--- src/rtl/charis_pkg.sv ---
// Shared opcodes, ALU codes, FSM state encoding and instruction classes for the
// multi-cycle control unit.
package charis_pkg;

    localparam logic [5:0] OP_RTYPE = 6'b100000;
    localparam logic [5:0] OP_LI    = 6'b111000;
    localparam logic [5:0] OP_LUI   = 6'b111001;
    localparam logic [5:0] OP_ADDI  = 6'b110000;
    localparam logic [5:0] OP_NANDI = 6'b110010;
    localparam logic [5:0] OP_ORI   = 6'b110011;
    localparam logic [5:0] OP_B     = 6'b111111;
    localparam logic [5:0] OP_BEQ   = 6'b000000;
    localparam logic [5:0] OP_BNE   = 6'b000001;
    localparam logic [5:0] OP_LB    = 6'b000011;
    localparam logic [5:0] OP_LW    = 6'b001111;
    localparam logic [5:0] OP_SW    = 6'b011111;

    localparam logic [3:0] ALU_ADD  = 4'b0000;
    localparam logic [3:0] ALU_SUB  = 4'b0001;
    localparam logic [3:0] ALU_OR   = 4'b0011;
    localparam logic [3:0] ALU_NAND = 4'b0101;

    typedef enum logic [2:0] {
        S_IF   = 3'd0,
        S_DEC  = 3'd1,
        S_EXEC = 3'd2,
        S_MEM  = 3'd3,
        S_WB   = 3'd4
    } state_t;

    typedef enum logic [3:0] {
        CL_RTYPE, CL_IMM, CL_LUI, CL_LI, CL_BR, CL_BEQ, CL_BNE,
        CL_LB, CL_LW, CL_SW, CL_ILLEGAL
    } iclass_t;

    // ALU operation driven from EXEC onward; immediates share one class so the
    // opcode picks between add/nand/or.
    function automatic logic [3:0] exec_alu_func(iclass_t cls, logic [5:0] op, logic [3:0] func);
        logic [3:0] f;
        f = ALU_ADD;
        case (cls)
            CL_RTYPE:       f = func;
            CL_IMM:         f = (op == OP_NANDI) ? ALU_NAND : (op == OP_ORI) ? ALU_OR : ALU_ADD;
            CL_BEQ, CL_BNE: f = ALU_SUB;
            default:        f = ALU_ADD;
        endcase
        return f;
    endfunction

endpackage

--- src/rtl/instr_class_dec.sv ---
// Combinational opcode to instruction-class decode.
module instr_class_dec
    import charis_pkg::*;
(
    input  logic [5:0] opcode,
    output iclass_t    cls
);

    always_comb begin
        cls = CL_ILLEGAL;
        case (opcode)
            OP_RTYPE: cls = CL_RTYPE;
            OP_ADDI,
            OP_NANDI,
            OP_ORI:   cls = CL_IMM;
            OP_LUI:   cls = CL_LUI;
            OP_LI:    cls = CL_LI;
            OP_B:     cls = CL_BR;
            OP_BEQ:   cls = CL_BEQ;
            OP_BNE:   cls = CL_BNE;
            OP_LB:    cls = CL_LB;
            OP_LW:    cls = CL_LW;
            OP_SW:    cls = CL_SW;
            default:  cls = CL_ILLEGAL;
        endcase
    end

endmodule

--- src/rtl/multicycle_control.sv ---
// Multi-cycle Moore control FSM (IF/DEC/EXEC/MEM/WB) with a Mem_Req/Mem_Ack
// handshake and a sticky bus-error flag on memory timeout.
module multicycle_control
    import charis_pkg::*;
#(
    parameter int MAX_WAIT = 15,
    parameter int WAIT_W   = 4
) (
    input  logic        Clk,
    input  logic        Reset,
    input  logic [31:0] Instr,
    input  logic        Zero,
    input  logic        Mem_Ack,
    output logic        PC_Sel,
    output logic        PC_LdEn,
    output logic        IR_LdEn,
    output logic        RF_WrEn,
    output logic        RF_WrData_sel,
    output logic        RF_B_sel,
    output logic        ALU_Bin_sel,
    output logic [3:0]  ALU_func,
    output logic        Mem_Req,
    output logic        Mem_WrEn,
    output logic        lb_MEM_trim,
    output logic        Bus_Err,
    output logic [2:0]  State
);

    state_t              state, next_state;
    iclass_t             cls;
    logic [WAIT_W-1:0]   wait_cnt;
    logic                aborted;
    logic                bus_err;
    logic                timeout;
    logic                is_mem, is_br, imm_b, b_sel;
    logic [3:0]          alu_f;
    logic                unused_instr_bits;

    assign unused_instr_bits = ^Instr[25:4];

    instr_class_dec u_dec (
        .opcode (Instr[31:26]),
        .cls    (cls)
    );

    assign is_mem  = (cls == CL_LB) || (cls == CL_LW) || (cls == CL_SW);
    assign is_br   = (cls == CL_BR) || (cls == CL_BEQ) || (cls == CL_BNE);
    assign b_sel   = (cls == CL_BEQ) || (cls == CL_BNE) || (cls == CL_SW);
    assign imm_b   = (cls == CL_IMM) || (cls == CL_LI) || (cls == CL_LUI) || is_mem;
    assign alu_f   = exec_alu_func(cls, Instr[31:26], Instr[3:0]);
    assign timeout = (state == S_MEM) && !Mem_Ack && (wait_cnt == WAIT_W'(MAX_WAIT - 1));

    always_ff @(posedge Clk or negedge Reset) begin
        if (!Reset) begin
            state    <= S_IF;
            wait_cnt <= '0;
            aborted  <= 1'b0;
            bus_err  <= 1'b0;
        end else begin
            state <= next_state;
            if (state == S_EXEC)
                wait_cnt <= '0;
            else if (state == S_MEM && !Mem_Ack)
                wait_cnt <= wait_cnt + WAIT_W'(1);
            // aborted only suppresses the WB write of this instruction; bus_err is sticky
            if (timeout) begin
                bus_err <= 1'b1;
                aborted <= 1'b1;
            end else if (state == S_IF) begin
                aborted <= 1'b0;
            end
        end
    end

    always_comb begin
        next_state    = state;
        PC_Sel        = 1'b0;
        PC_LdEn       = 1'b0;
        IR_LdEn       = 1'b0;
        RF_WrEn       = 1'b0;
        RF_WrData_sel = 1'b0;
        RF_B_sel      = 1'b0;
        ALU_Bin_sel   = 1'b0;
        ALU_func      = 4'b0000;
        Mem_Req       = 1'b0;
        Mem_WrEn      = 1'b0;
        lb_MEM_trim   = 1'b0;
        // Reset gates the strobes so a pending memory request drops immediately
        if (Reset) begin
            case (state)
                S_IF: begin
                    IR_LdEn    = 1'b1;
                    next_state = S_DEC;
                end
                S_DEC: begin
                    RF_B_sel   = b_sel;
                    next_state = (cls == CL_ILLEGAL) ? S_WB : S_EXEC;
                end
                S_EXEC: begin
                    RF_B_sel    = b_sel;
                    ALU_Bin_sel = imm_b;
                    ALU_func    = alu_f;
                    if (is_br) begin
                        PC_LdEn    = 1'b1;
                        PC_Sel     = (cls == CL_BR) ? 1'b1 : (cls == CL_BEQ) ? Zero : ~Zero;
                        next_state = S_IF;
                    end else begin
                        next_state = is_mem ? S_MEM : S_WB;
                    end
                end
                S_MEM: begin
                    RF_B_sel    = b_sel;
                    ALU_Bin_sel = imm_b;
                    ALU_func    = alu_f;
                    Mem_Req     = 1'b1;
                    Mem_WrEn    = (cls == CL_SW);
                    lb_MEM_trim = (cls == CL_LB);
                    if (Mem_Ack) begin
                        if (cls == CL_SW) begin
                            PC_LdEn    = 1'b1;
                            next_state = S_IF;
                        end else begin
                            next_state = S_WB;
                        end
                    end else if (timeout) begin
                        next_state = S_WB;
                    end
                end
                S_WB: begin
                    RF_B_sel      = b_sel;
                    ALU_Bin_sel   = imm_b;
                    ALU_func      = alu_f;
                    PC_LdEn       = 1'b1;
                    RF_WrEn       = !aborted && (cls != CL_ILLEGAL) && (cls != CL_SW);
                    RF_WrData_sel = (cls == CL_LB) || (cls == CL_LW);
                    next_state    = S_IF;
                end
                default: next_state = S_IF;
            endcase
        end
    end

    assign Bus_Err = bus_err;
    assign State   = state;

endmodule

--- config.mk ---
export PLATFORM = asap7
export DESIGN_NAME = multicycle_control
export DESIGN_NICKNAME = d
export VERILOG_FILES = /design/src/rtl/charis_pkg.sv /design/src/rtl/instr_class_dec.sv /design/src/rtl/multicycle_control.sv
export SDC_FILE = /design/constraint.sdc
export NUM_CORES = 1
export LEC_CHECK = 0
export BUFFER_PORTS_ARGS = -buffer_cell BUFx2_ASAP7_75t_R
export CORE_AREA = 2 2 8.2 7.8
export CORNER = BC
export CTS_CLUSTER_SIZE = 12
export DETAILED_ROUTE_END_ITERATION = 7
export DIE_AREA = 0 0 10.2 9.8
export PLACE_DENSITY = 0.77
export SLEW_MARGIN = 15
export SYNTH_ARGS = -nofsm -noshare
export SYNTH_HDL_FRONTEND = slang
export SYNTH_SLANG_ARGS = --single-unit
export TNS_END_PERCENT = 30
--- constraint.sdc ---
# times in ps, capacitances in fF
create_clock -name Clk -period 415 [get_ports Clk]
set_input_delay 20.75 -clock Clk [delete_from_list [all_inputs] [get_ports Clk]]
set_output_delay 20.75 -clock Clk [all_outputs]
set_load 2 [all_outputs]
--- asap7_excerpts/config.mk ---
# Some lines of asap7/config.mk
# A value set with ?= is a default, which the design's own settings replace.
export DONT_USE_CELLS          = *x1p*_ASAP7* *xp*_ASAP7*
export DONT_USE_CELLS          += SDF* ICG*
export IO_PLACER_H             ?= M4
export IO_PLACER_V             ?= M5
export MIN_ROUTING_LAYER       ?= M2
export MIN_CLK_ROUTING_LAYER   ?= M4
export MAX_ROUTING_LAYER       ?= M7
--- asap7_excerpts/tech.lef ---
# Some lines of asap7/lef/asap7_tech_1x_201209.lef
LAYER M1
  TYPE ROUTING ;
  DIRECTION VERTICAL ;
  PITCH 0.036 ;
  WIDTH 0.018 ;
END M1
LAYER M2
  TYPE ROUTING ;
  DIRECTION HORIZONTAL ;
  WIDTH 0.018 ;
  PITCH 0.045 0.036 ;
END M2
LAYER M3
  TYPE ROUTING ;
  DIRECTION VERTICAL ;
  PITCH 0.036 ;
  WIDTH 0.018 ;
END M3
LAYER M4
  TYPE ROUTING ;
  DIRECTION HORIZONTAL ;
  PITCH 0.048 ;
  WIDTH 0.024 ;
END M4
LAYER M5
  TYPE ROUTING ;
  DIRECTION VERTICAL ;
  PITCH 0.048 ;
  WIDTH 0.024 ;
END M5
LAYER M6
  TYPE ROUTING ;
  DIRECTION HORIZONTAL ;
  PITCH 0.064 ;
  WIDTH 0.032 ;
END M6
LAYER M7
  TYPE ROUTING ;
  DIRECTION VERTICAL ;
  PITCH 0.064 ;
  WIDTH 0.032 ;
  TYPE ROUTING ;
  DIRECTION VERTICAL ;
END M7
# Some lines of asap7/lef/asap7sc7p5t_28_R_1x_220121a.lef
SITE asap7sc7p5t
  CLASS CORE ;
  SIZE 0.054 BY 0.270 ;
END asap7sc7p5t
--- asap7_excerpts/setRC.tcl ---
# Some lines of asap7/setRC.tcl
# Resistance in kohm and capacitance in fF, per um of wire. Final timing uses extracted values instead.
set_layer_rc -layer M2 -resistance 4.62311E-02 -capacitance 1.84542E-01
set_layer_rc -layer M3 -resistance 3.63251E-02 -capacitance 1.53955E-01
set_layer_rc -layer M4 -resistance 2.03083E-02 -capacitance 1.89434E-01
set_layer_rc -layer M5 -resistance 1.93005E-02 -capacitance 1.71593E-01
set_layer_rc -layer M6 -resistance 1.18619E-02 -capacitance 1.76146E-01
set_layer_rc -layer M7 -resistance 1.25311E-02 -capacitance 1.47030E-01
set_wire_rc -signal -resistance 3.23151E-02 -capacitance 1.73323E-01
set_wire_rc -clock -resistance 5.13971E-02 -capacitance 1.44549E-01
--- asap7_excerpts/cells.lib ---
/* An excerpt, not the whole library; the values are those that the flow read. Cells: for some kinds
   of gate, the type with the most instances after synthesis of run 1. It also covers part of the
   worst setup path after layout of run 1. Delay tables are given for some arcs of that path, cut to
   the rows and columns near its slews and loads. Where several tables fit an arc's edges, the
   slowest sets its delay; tables that set no delay on this path are left out. Units and nominal
   conditions, the same in each file, are given once. Everything else is left out. */
/* asap7/lib/NLDM/asap7sc7p5t_AO_RVT_FF_nldm_211120.lib.gz */
library (asap7sc7p5t_AO_RVT_FF_nldm_211120) {
  delay_model : table_lookup;
  capacitive_load_unit (1,ff);
  leakage_power_unit : "1pW";
  time_unit : "1ps";
  voltage_unit : "1V";
  nom_temperature : 0;
  nom_voltage : 0.77;
  operating_conditions (PVT_0P77V_0C) {
    process : 1;
    temperature : 0;
    voltage : 0.77;
  }
  lu_table_template (delay_template_7x7_x1) {
    variable_1 : input_net_transition;
    variable_2 : total_output_net_capacitance;
  }
  cell (AO21x1_ASAP7_75t_R) {
    area : 0.08748;
    leakage_power () {
      value : 82.0151;
    }
    pin (Y) {
      direction : output;
      function : "(A1 * A2) + (B)";
      timing () {
        related_pin : "B";
        timing_sense : positive_unate;
        timing_type : combinational;
        when : "(!A1 * A2)";
        cell_fall (delay_template_7x7_x1) {
          index_1 ("10, 20, 40");
          index_2 ("0.72, 1.44");
          values ( \
            "16.1007, 18.2854", \
            "18.1893, 20.3957", \
            "21.4145, 23.7052" \
          );
        }
      }
    }
    pin (A1) {
      direction : input;
      capacitance : 0.620008;
    }
    pin (A2) {
      direction : input;
      capacitance : 0.634173;
    }
    pin (B) {
      direction : input;
      capacitance : 0.634463;
    }
  }
}
/* asap7/lib/NLDM/asap7sc7p5t_INVBUF_RVT_FF_nldm_220122.lib.gz */
library (asap7sc7p5t_INVBUF_RVT_FF_nldm_211120) {
  lu_table_template (delay_template_7x7_x1) {
    variable_1 : input_net_transition;
    variable_2 : total_output_net_capacitance;
  }
  cell (BUFx2_ASAP7_75t_R) {
    area : 0.0729;
    pin (Y) {
      direction : output;
      function : "A";
      timing () {
        related_pin : "A";
        timing_sense : positive_unate;
        timing_type : combinational;
        cell_fall (delay_template_7x7_x1) {
          index_1 ("5, 10, 20");
          index_2 ("1.44, 2.88");
          values ( \
            "13.3951, 15.6055", \
            "15.033, 17.2451", \
            "18.1586, 20.3794" \
          );
        }
      }
    }
    pin (A) {
      direction : input;
      capacitance : 0.577042;
    }
  }
  cell (INVx1_ASAP7_75t_R) {
    area : 0.04374;
    leakage_power () {
      value : 32.6162;
    }
    pin (Y) {
      direction : output;
      function : "!A";
      timing () {
        related_pin : "A";
        timing_sense : negative_unate;
        timing_type : combinational;
        cell_fall (delay_template_7x7_x1) {
          index_1 ("40, 80, 160");
          index_2 ("2.88, 5.76, 11.52");
          values ( \
            "18.6943, 27.2499, 40.9069", \
            "24.021, 35.6269, 53.035", \
            "30.6629, 45.8437, 69.4384" \
          );
        }
      }
    }
    pin (A) {
      direction : input;
      capacitance : 0.683716;
    }
  }
}
/* asap7/lib/NLDM/asap7sc7p5t_OA_RVT_FF_nldm_211120.lib.gz */
library (asap7sc7p5t_OA_RVT_FF_nldm_211120) {
  lu_table_template (delay_template_7x7_x1) {
    variable_1 : input_net_transition;
    variable_2 : total_output_net_capacitance;
  }
  cell (OA21x2_ASAP7_75t_R) {
    area : 0.10206;
    pin (Y) {
      direction : output;
      function : "(A1 * B) + (A2 * B)";
      timing () {
        related_pin : "A1";
        timing_sense : positive_unate;
        timing_type : combinational;
        cell_fall (delay_template_7x7_x1) {
          index_1 ("5, 10");
          index_2 ("2.88, 5.76, 11.52");
          values ( \
            "19.4744, 23.5925, 30.8285", \
            "20.5361, 24.6566, 31.9028" \
          );
        }
      }
    }
    pin (A1) {
      direction : input;
      capacitance : 0.618357;
    }
    pin (A2) {
      direction : input;
      capacitance : 0.64849;
    }
    pin (B) {
      direction : input;
      capacitance : 0.636321;
    }
  }
}
/* asap7/lib/NLDM/asap7sc7p5t_SIMPLE_RVT_FF_nldm_211120.lib.gz */
library (asap7sc7p5t_SIMPLE_RVT_FF_nldm_250407) {
  cell (AND3x1_ASAP7_75t_R) {
    area : 0.08748;
    cell_leakage_power : 64.4823;
    leakage_power () {
      value : 64.4823;
    }
    pin (Y) {
      direction : output;
      function : "(A * B * C)";
    }
    pin (A) {
      direction : input;
      capacitance : 0.653322;
    }
    pin (B) {
      direction : input;
      capacitance : 0.612447;
    }
    pin (C) {
      direction : input;
      capacitance : 0.645417;
    }
  }
  cell (NOR2x1_ASAP7_75t_R) {
    area : 0.08748;
    cell_leakage_power : 45.8729;
    leakage_power () {
      value : 45.8729;
    }
    pin (Y) {
      direction : output;
      function : "(!A * !B)";
    }
    pin (A) {
      direction : input;
      capacitance : 1.08944;
    }
    pin (B) {
      direction : input;
      capacitance : 1.10419;
    }
  }
}
/* asap7/lib/NLDM/asap7sc7p5t_SEQ_RVT_FF_nldm_220123.lib */
library (asap7sc7p5t_SEQ_RVT_FF_nldm_220123) {
  lu_table_template (delay_template_7x7) {
    variable_1 : input_net_transition;
    variable_2 : total_output_net_capacitance;
  }
  cell (DFFASRHQNx1_ASAP7_75t_R) {
    area : 0.37908;
    leakage_power () {
      value : 190.671;
    }
    pin (QN) {
      direction : output;
      function : "IQN";
      timing () {
        related_pin : "CLK";
        timing_sense : non_unate;
        timing_type : rising_edge;
        cell_rise (delay_template_7x7) {
          index_1 ("5, 10, 20");
          index_2 ("1.44, 2.88, 5.76, 11.52");
          values ( \
            "40.4758, 46.3054, 55.9834, 72.4464", \
            "42.001, 47.8334, 57.5094, 74.0094", \
            "44.7092, 50.5411, 60.2201, 76.7139" \
          );
        }
      }
    }
    pin (CLK) {
      direction : input;
      capacitance : 0.503152;
    }
    pin (D) {
      direction : input;
      capacitance : 0.623429;
    }
    pin (RESETN) {
      direction : input;
      capacitance : 0.802909;
    }
    pin (SETN) {
      direction : input;
      capacitance : 1.16446;
    }
    ff (IQN,IQNN) {
      clear : "!SETN";
      clocked_on : "CLK";
      next_state : "!D";
      preset : "!RESETN";
    }
  }
}
Word level (Yosys, flattened, before mapping). Index checks and enable logic that the tools add are counted.

Bits in registers: 9. Bits of input ports: 36. Output and inout bits: 18. Logic and storage cells: 103.

$add $sub $neg: 1. Eq/ne operators: 29. Mux-type cells: 43. Bitwise logic cells: 1. Reduce and logical (&&, ||, !) cells: 25.

Operators by type and width (count): $eq A6 B6 Y1 const B (7); $pmux W4 S10 (1); $mux W1 (27); $mux W3 (7); $eq A4 B3 Y1 const B (4); $eq A4 B4 Y1 const B (4); $mux W4 (4); $pmux W3 S4 (1); $pmux W4 S3 (1); $logic_or A1 B1 Y1 (9); $eq A4 B2 Y1 const B (2); $ne A4 B4 Y1 const B (2); $eq A3 B2 Y1 const B (2); $eq A6 B1 Y1 const B (1); $eq A6 B2 Y1 const B (1); $eq A6 B4 Y1 const B (1); $eq A6 B5 Y1 const B (1); $logic_not A6 Y1 (1); $reduce_or A3 Y1 (2); $add A4 B1 Y4 const B (1); $eq A4 B1 Y1 const B (1); $logic_and A1 B1 Y1 (4); $logic_not A4 Y1 (1); $reduce_bool A2 Y1 (2); other kinds (11) (12).

Longest topological paths before layout. Gate-level depths: netlist of run 1.

Depth after elaboration: 9. Gate-level depth with buffers: 6. Depth with buffers taken out: 5.

Cells and area by module. From an unflattened synthesis of run 1, not the netlist that was laid out.

Cell total of the unflattened synthesis: 147. Area, all modules: 17.029 um^2.

By module, submodules not included: multicycle_control (times used 1, cells each 114, area each 13.822 um^2, sequential area each 3.412 um^2); instr_class_dec (times used 1, cells each 33, area each 3.208 um^2, sequential area each 0.000 um^2).

Worst setup path after synthesis of run 1. OpenSTA, ideal clock, no wires.

Kind: register to register. Start: register state[2], in the netlist State[2]. End: register wait_cnt[2]. Setup time: 14.6 ps. Arrival time: 168.8 ps. Data required time: 400.4 ps. Path slack: 231.6 ps. Cell stages (with the launch flop): 7. Buffers on the path: 1. Period minus slack after synthesis: 183.4 ps. Path through: DFFASRHQNx1 > BUFx6f > INVx6 > OR4x2 > OR3x2 > XOR2x2 > AND2x2.

Cells in the longest elaborated chain, start to end: 3. Elaborated cells on any way between the ends: 5. Those cells by class: eq/ne: 2; mux: 1; reduce/logical: 2.

Ends and longest elaborated chain: from (decl) (line multicycle_control.sv:29) `state_t state, next_state;`; from (signal assigned) (line multicycle_control.sv:60) `state <= next_state;`; $eq A3 B2 Y1 (line multicycle_control.sv:63) `else if (state == S_MEM && !Mem_Ack)`; $logic_and A1 B1 Y1 (line multicycle_control.sv:63); $reduce_bool A2 Y1 (no line); to (signal assigned) (line multicycle_control.sv:64) `wait_cnt <= wait_cnt + WAIT_W'(1);`; to (decl) (line multicycle_control.sv:31) `logic [WAIT_W-1:0] wait_cnt;`.

Several ways; a longest one is shown, not always the timed one. A chain may end at the register's enable or synchronous reset.

Final worst setup path of run 1.
Start: register state[1], in the netlist State[1]. End: output port RF_B_sel.

Cells in the longest elaborated chain, start to end: 4. Elaborated cells on any way between the ends: 7. Those cells by class: eq/ne: 4; mux: 2; reduce/logical: 1.

Ends and longest elaborated chain: $eq A3 B2 Y1 (tied with other cells) (line multicycle_control.sv:90) `case (state)`; $reduce_or A4 Y1 (no line) *; $mux W1 * (line multicycle_control.sv:90); $mux W1 * (line multicycle_control.sv:89) `if (Reset) begin`; to (decl) (line multicycle_control.sv:19) `output logic RF_B_sel,`.

Every way passes the cells marked *; elsewhere a longest branch is shown, timed or not.

Cells and area after synthesis of run 1, for the excerpt's cell types.
Instances and area: AND3x1 (count 13, area 1.137 um^2); INVx1 (count 13, area 0.569 um^2); AO21x1 (count 11, area 0.962 um^2); DFFASRHQNx1 (count 9, area 3.412 um^2); NOR2x1 (count 8, area 0.700 um^2); OA21x2 (count 4, area 0.408 um^2); BUFx2 (count 2, area 0.146 um^2); types not in the excerpt (22) (count 52, area 5.657 um^2); all cells (count 112, area 12.991 um^2).

Worst setup path after layout of run 1, arc by arc. With extracted wires. A load is pins plus wire; the timer also models wire resistance, so a delay can differ from the table's value at that load.

Kind: register to output. Clock arrival at the launching flip-flop: 28.4 ps.

Arcs: DFFASRHQNx1 (pins CLK -> QN, edges rise -> rise, wire delay to the input 0.0 ps, input transition 13.2 ps, load capacitance 5.50 fF, cell delay 57.1 ps); INVx1 (pins A -> Y, edges rise -> fall, wire delay to the input 0.7 ps, input transition 43.6 ps, load capacitance 3.93 fF, cell delay 22.1 ps); AND2x2 (pins B -> Y, edges fall -> fall, wire delay to the input 0.5 ps, input transition 30.0 ps, load capacitance 0.86 fF, cell delay 20.2 ps); OA21x2 (pins A1 -> Y, edges fall -> fall, wire delay to the input 0.1 ps, input transition 7.6 ps, load capacitance 4.05 fF, cell delay 21.5 ps); AO21x1 (pins B -> Y, edges fall -> fall, wire delay to the input 0.2 ps, input transition 15.1 ps, load capacitance 0.66 fF, cell delay 17.0 ps); OA211x2 (pins B -> Y, edges fall -> fall, wire delay to the input 0.1 ps, input transition 8.0 ps, load capacitance 0.86 fF, cell delay 25.3 ps); BUFx2 (pins A -> Y, edges fall -> fall, wire delay to the input 0.1 ps, input transition 9.7 ps, load capacitance 2.24 fF, cell delay 16.0 ps).

Arrival time: 209.7 ps. Data required time: 394.2 ps. Path slack: 184.6 ps.

==> summary.md, run 1 <==
| Metric | Value |
|---|---|
| Status | finished clean |
| Seq pwr share | 36.8% |
| Clock Latency Late Sink | 28 ps |
| DR WL M3 | 176 microns |
| Setup-failing EPs final | 0 |
| Max incr delay on CP | 57 ps |
| Die X-Extent | 10.2 microns |
| R2R setup slack | between 200 and 250 ps |
| Final min period | 230 ps |
| Synthesized area | roughly 13 sq um |
| Worst R2R Path Depth | 5 |
| Worst setup path startpoint | State[1] |
| Slowest CP cell | DFFASRHQNx1 |
| DRT antenna net count | 0 |
| Hold crit path type | primary input to asynchronous set/reset pin |
| Pwr Total | 113 uW |
| Vias per cell | around 6.4 |
| H-tree levels | 1 |
| Worst path required time | just under 400 ps |
| FILL cells | 188 |
| Syn Inst Count | 112 |
| Die Area | 100 sq um |
| WP buf/inv | 2 |
| Routed length per placed instance | 1.69 microns |
| Reg clk slew, reported paths | 13 ps |
| # rows | 20 |
| CTS tree | done |
| Post-synth cell types | 29 |
| Grt ovf | 0 |
| Static Leak | 9.53 nW |
| Syn avg cell area | 0.116 sq um |
| Reg area | 3.41 sq um |
| RR Endpoint | wait_cnt[2] |
| Main synth FF type | DFFASRHQNx1 |
| Cell accounting for the most synthesized area | DFFASRHQNx1 |
| Layout cell share with drive strength beyond 1 | 46.1% |
| Ys Warns | 1 |
| First-pass DRT Iterations | 3 |
| M2 Wirelength | about 100 microns |
| RSZ-0062 raised after global routing | false |
| CTS root buf | BUFx2 |
| Cell Pwr Density | ~6800 nW/um^2 |
| IO Port Bufs | 31 |
| Period utilization | 55.5% |
| Worst vdd ir | around 1700 uV |
| Area of the multi-input gates | 8.41 sq um |
| Achievable Freq | between 4000 and 5000 MHz |
| Critical-path cell list | INVx1 -> AND2x2 -> OA21x2 -> AO21x1 -> OA211x2 -> BUFx2 |
| Routed length on M4 | 24 microns |
| Final clock skew | 1.51 ps |
| CP arrival | 210 ps |
| Setup crit end kind | output port |
| Largest net degree at the start of global routing | 23 |
| I/O pin total | 54 |
| Layout Nets | 189 |
| First-pass GRT wire length | 507 microns |
| CTS Buffer Depth | 2 |
| Seq/Total Area, Yosys | 26.3% |
| Startpoint Class | flop |
| Top-area cell type share of the netlist area | 26.3% |
| Max-cap violation count | 0 |
| Post-route insts no fill | 192 |
| Sink Count | 9 |
| Cts bufs inserted | 3 |
| Number of synthesized register bits | 9 |
| DR vias | 1227 |
| Logic pwr share | 41.8% |
| Asr flop ratio synth | 100% |
| Hold slack | 9.19 ps |
| Crit path max fanout | 7 |
| DP Wirelength | between 200 and 300 microns |
| DRT iter0 DRCs | 29 |
| Post-CTS Setup Inserts | 0 |
| Fin. max-slew vios | 0 |
| Internal power | 67.8 uW |
| Dominant cells by area after synthesis | DFFASRHQNx1 (26%), AND3x1 (8.8%), AND2x2 (8.1%) |
| Delay-heaviest family, CP | compound AO/OA/AOI/OAI gates |
| Crit Path Category | flop to output port |
| Relative slew margins | 79.6% |
| N_diodes | 0 |
| Core Box Area | between 30 and 40 sq um |
| Initial Util | 39.4% |
| Sw Pwr | 45.6 uW |
| Post-synth top cells | AND3x1 (13), INVx1 (13), AND2x2 (12), AO21x1 (11), DFFASRHQNx1 (9) |
| Worst r2r src | State[2] |
| Placed Cells | 187 |
| Total track usage | 3.86% |
| Clock power share | 21.4% |
| DRC Markers | 0 |
| Final Wtd Congestion | 0.496 |
| Detailed Route WL | 324 microns |
| Die extent in y | 9.80 microns |
| Layout area overhead | 28.5% |
| Sw Share | 40.2% |
| Vias in the first global route | 1122 |
| Final hold vios | 0 |
| Worst Tran Pin Value | 65.3 ps |
| Sum of negative setup slack | 0 ps |
==> placed cells by master, fill, tap and decap left out, drive strengths merged, types with 5 or more instances in the layout <==
| cell | count |
|---|---|
| TIEHI | 9 |
| AND3 | 14 |
| NOR2 | 8 |
| INV | 14 |
| AND2 | 12 |
| OR3 | 5 |
| DFFASRHQN | 9 |
| BUF | 36 |
| AO21 | 12 |
==> power groups by stage <==
stage / clock network (mW) / registers [mW] / logic (mW)
final: 0.0242 / 0.0418 / 0.0474
after global routing: 0.0252 / 0.0423 / 0.0496
after CTS: 0.0241 / 0.0418 / 0.0476
after detailed placement: 0 / 0.0424 / 0.0473
after global placement: 0 / 0.0420 / 0.0466
after floorplan: 0 / 0.0389 / 0.0407
==> area by class of cell <==
cell class                      count  share of cell area [%]
Inverter                           14                    4.10
Timing Repair Buffer               32                    14.0
Sequential cell                     9                    20.4
Tap cell                           40                    6.99
Tie cell                            9                    2.36
Clock buffer                        4                    1.75
Multi-Input combinational cell     84                    50.4
==> worst register-to-register path, stage delays in order, from the launching register on <==
cell         delay [ps]
DFFASRHQNx1          67
INVx6                11
OR4x2                40
OR3x2                31
XOR2x2               25
AND2x2               14
==> stage by stage <==
stage / worst slack [ps] / instance area, sq um / util [%]
after detailed placement: 216 / 16.3 / 49.6
after global placement: 217 / 16.3 / 49.6
final: 185 / 16.7 / 50.7
after floorplan: 232 / 13.3 / -
after CTS: 187 / 16.7 / 50.7
after global routing: 180 / 16.7 / 50.7
==> repair_timing <==
item	4_1_cts	5_1_grt
hold buffers	1	0
hold endpoints to repair	9	0
gates resized for setup	0	0
==> logic make-up (layout without fill, tap and decap cells) <==
group                     count (synthesis)  count (layout)  share of synthesized area [%]
and+or+nand+nor                          50              50                           35.1
AOI/OAI and AO/OA                        31              31                           25.9
buffers and inverters                    18              50                           8.64
DFF                                       9               9                           26.3
xor gates and xnor gates                  3               3                           3.70
other                                     1               9                          0.337
==> routing by layer <==
layer	global-route usage (%)	part of all wire, %
M2	7.15	30
M6	0	0
M5	2.00	7.7
M4	1.04	7.4
M3	8.46	54
M7	0	0
==> how the worst max path moves through the flow <==
stage,slack [ps],to,cells after the start
after floorplan,232,wait_cnt[2],6
after global placement,217,wait_cnt[2],5
after detailed placement,216,wait_cnt[2],5
after CTS,187,RF_B_sel,6
after global routing,180,RF_B_sel,6
final,185,RF_B_sel,6
==> state kept, by name (all words and copies together) (netlist names) <==
signal	flops
wait_cnt	4
State	3
Bus_Err	1
aborted	1
Note: power is estimated with default switching activity, not from simulation.
==> run 2: changes to the inputs <==
PLACE_DENSITY = 0.8   (was 0.77)
clock period = 210 ps   (was 415 ps; I/O delays follow)
==> summary.md, run 2 (same netlist as run 1, synthesis figures left out) <==
| Metric | Value |
|---|---|
| Status | finished clean (unchanged) |
| Largest register FFs | 4 (unchanged) |
| Grt ovf | 0 (unchanged) |
| Crit Path Category | flop to output port (unchanged) |
| Final Wtd Congestion | 0.493 (was 0.496) |
| DRT antenna net count | 0 (unchanged) |
| Period utilization | ~97% |
| Most common cell after layout, fill and taps aside | BUFx2 (unchanged) |
| Biggest register | wait_cnt (unchanged) |
| Fin. max-slew vios | 0 (unchanged) |
| Vias per cell | 6.23 (was 6.39) |
| Worst Tran Pin Value | 56.9 ps (was 65.3 ps) |
| Total track usage | 4.07% (was 3.86%) |
| Relative slew margins | 82.2% (was 79.6%) |
| RR Endpoint | wait_cnt[2] (unchanged) |
| Static Leak | 10.3 nW (was 9.53 nW) |
| DRC Markers | 0 (unchanged) |
| CP arrival | 194 ps (was 210 ps) |
| Routed length per placed instance | 1.62 microns (was 1.69 microns) |
| FILL cells | 177 (was 188) |
| DP Wirelength | 278 microns (was 276 microns) |
| Layout cell share with drive strength beyond 1 | 49.4% (was 46.1%) |
| Worst path required time | 200 ps (was 394 ps) |
| Most frequent cells in the layout | BUFx2 (38), INVx1 (13), AND3x1 (13) (was BUFx2 (36), INVx1 (13), AND3x1 (13)) |
| Startpoint Class | flop (unchanged) |
| Initial Util | 39.4% (unchanged) |
| DR vias | 1258 (was 1227) |
| Die Area | 100 sq um (unchanged) |
| Die X-Extent | 10.2 microns (unchanged) |
| Final worst slack | 5.38 ps (was 185 ps) |
| IO Port Bufs | 31 (unchanged) |
| CTS root buf | BUFx2 (unchanged) |
| Final hold vios | 0 (unchanged) |
| Die extent in y | 9.80 microns (unchanged) |
| Max incr delay on CP | 48 ps (was 57 ps) |
| H-tree levels | 1 (unchanged) |
| Core Box Area | 33.0 sq um (unchanged) |
| Worst setup path startpoint | State[1] (unchanged) |
| WP buf/inv | 2 (unchanged) |
| Slowest CP cell | DFFASRHQNx1 (unchanged) |
| Clock Latency Late Sink | 28 ps (about the same) |
| Sum of negative setup slack | 0 ps (unchanged) |
| Vias in the first global route | 1204 (was 1122) |
| # rows | 20 (unchanged) |
| CTS tree | done (unchanged) |
| Critical-path cell list | BUFx3 -> AND3x1 -> OA21x2 -> AO21x1 -> OA211x2 -> BUFx2 (was INVx1 -> AND2x2 -> OA21x2 -> AO21x1 -> OA211x2 -> BUFx2) |
| Worst R2R Path Depth | 6 (was 5) |
| First-pass GRT wire length | 528 microns (was 507 microns) |
| Cts repair resizes | 0 (unchanged) |
| R2R setup slack | 15 ps (was 213 ps) |
| Reg clk slew, reported paths | 12 ps (was 13 ps) |
| Sink Count | 9 (unchanged) |
| DRT iter0 DRCs | 13 (was 29) |
| Worst slack at placement | 24.5 ps (was 216 ps) |
| I/O pin total | 54 (unchanged) |
| Worst r2r src | State[1] (was State[2]) |
| Layout Nets | 199 (was 189) |
| Worst vdd ir | 4940 uV (was 1740 uV) |
| Achievable Freq | just under 5000 MHz |
| Layout area overhead | 35.5% (was 28.5%) |
| Cts bufs inserted | 3 (unchanged) |
| Largest net degree at the start of global routing | 20 (was 23) |
| Cell Pwr Density | 13500 nW/um^2 (was 6790 nW/um^2) |
| Max-cap violation count | 0 (unchanged) |
| Detailed Route WL | 327 microns (was 324 microns) |
| Delay-heaviest family, CP | compound AO/OA/AOI/OAI gates (unchanged) |
| N_diodes | 0 (unchanged) |
| Final clock skew | 1.41 ps (was 1.51 ps) |
| Setup crit end kind | output port (unchanged) |
| First-pass DRT Iterations | 4 (was 3) |
| Crit path max fanout | 6 (was 7) |
| Final min period | between 200 and 250 ps |
| Setup-failing EPs final | 0 (unchanged) |
| CTS Buffer Depth | 2 (unchanged) |
| RSZ-0062 raised after global routing | false (unchanged) |
| Hold crit path type | primary input to asynchronous set/reset pin (unchanged) |
## run 2: layer usage
metal  GRT usage, %  wire [microns]  vias up
M1                -               -      492
M2             7.01              92      646
M6                0               0        0
M4             1.33              25       28
M3             9.10             187       92
M7                0               0        -
M5             2.20              21        0
## run 2: through the flow
stage                     utilization (%)  cell area [sq um]  total power [mW]  hold WS, ps  std cells
final                                53.4               17.6             0.238         8.64        202
after global routing                 53.4               17.6             0.247         9.88        202
after CTS                            53.0               17.5             0.235         8.89        201
after detailed placement             50.1               16.5             0.179         18.2        189
after global placement               50.1               16.5             0.178         17.8        189
after floorplan                         -               13.3             0.157        -6.40        120
## run 2: where the power goes
group          leakage (nW)  switching, mW  internal (mW)  total, mW
Clock                 0.174         0.0216         0.0252     0.0467
Combinational          9.20         0.0571         0.0589      0.116
Sequential            0.965         0.0134         0.0622     0.0756
## run 2: timing repair
action,4_1_cts,5_1_grt
pin swaps,1,0
setup buffers,5,1
hold buffers,3,0
hold endpoints to repair,9,0
endpoints found under the setup margin,2,1
## run 2: worst max-delay path by stage
| stage | to | slack (ps) | cells past startpoint |
|---|---|---|---|
| after detailed placement | RF_B_sel | 24 | 6 |
| final | RF_B_sel | 5 | 6 |
| after global placement | RF_B_sel | 26 | 6 |
| after global routing | RF_B_sel | 0.07 | 6 |
| after floorplan | wait_cnt[2] | 27 | 6 |
| after CTS | RF_B_sel | 0.5 | 6 |
## run 2: cell type report
cell class | instances | area [sq um] | area share, %
clock buffers | 4 | 0.292 | 1.66
inverters | 14 | 0.685 | 3.89
multi-input cells | 84 | 8.41 | 47.8
flip-flops and latches | 9 | 3.41 | 19.4
well taps | 40 | 1.17 | 6.63
tie cells | 9 | 0.394 | 2.24
repair buffers | 42 | 3.24 | 18.4
## run 2: worst register-to-register path: cells and delay by family (launching register included)
family                    cells  stage delay [ps]
xor gates and xnor gates      1               26
buffers and inverters         2               33
DFF                           1               48
and+or+nand+nor               3               75
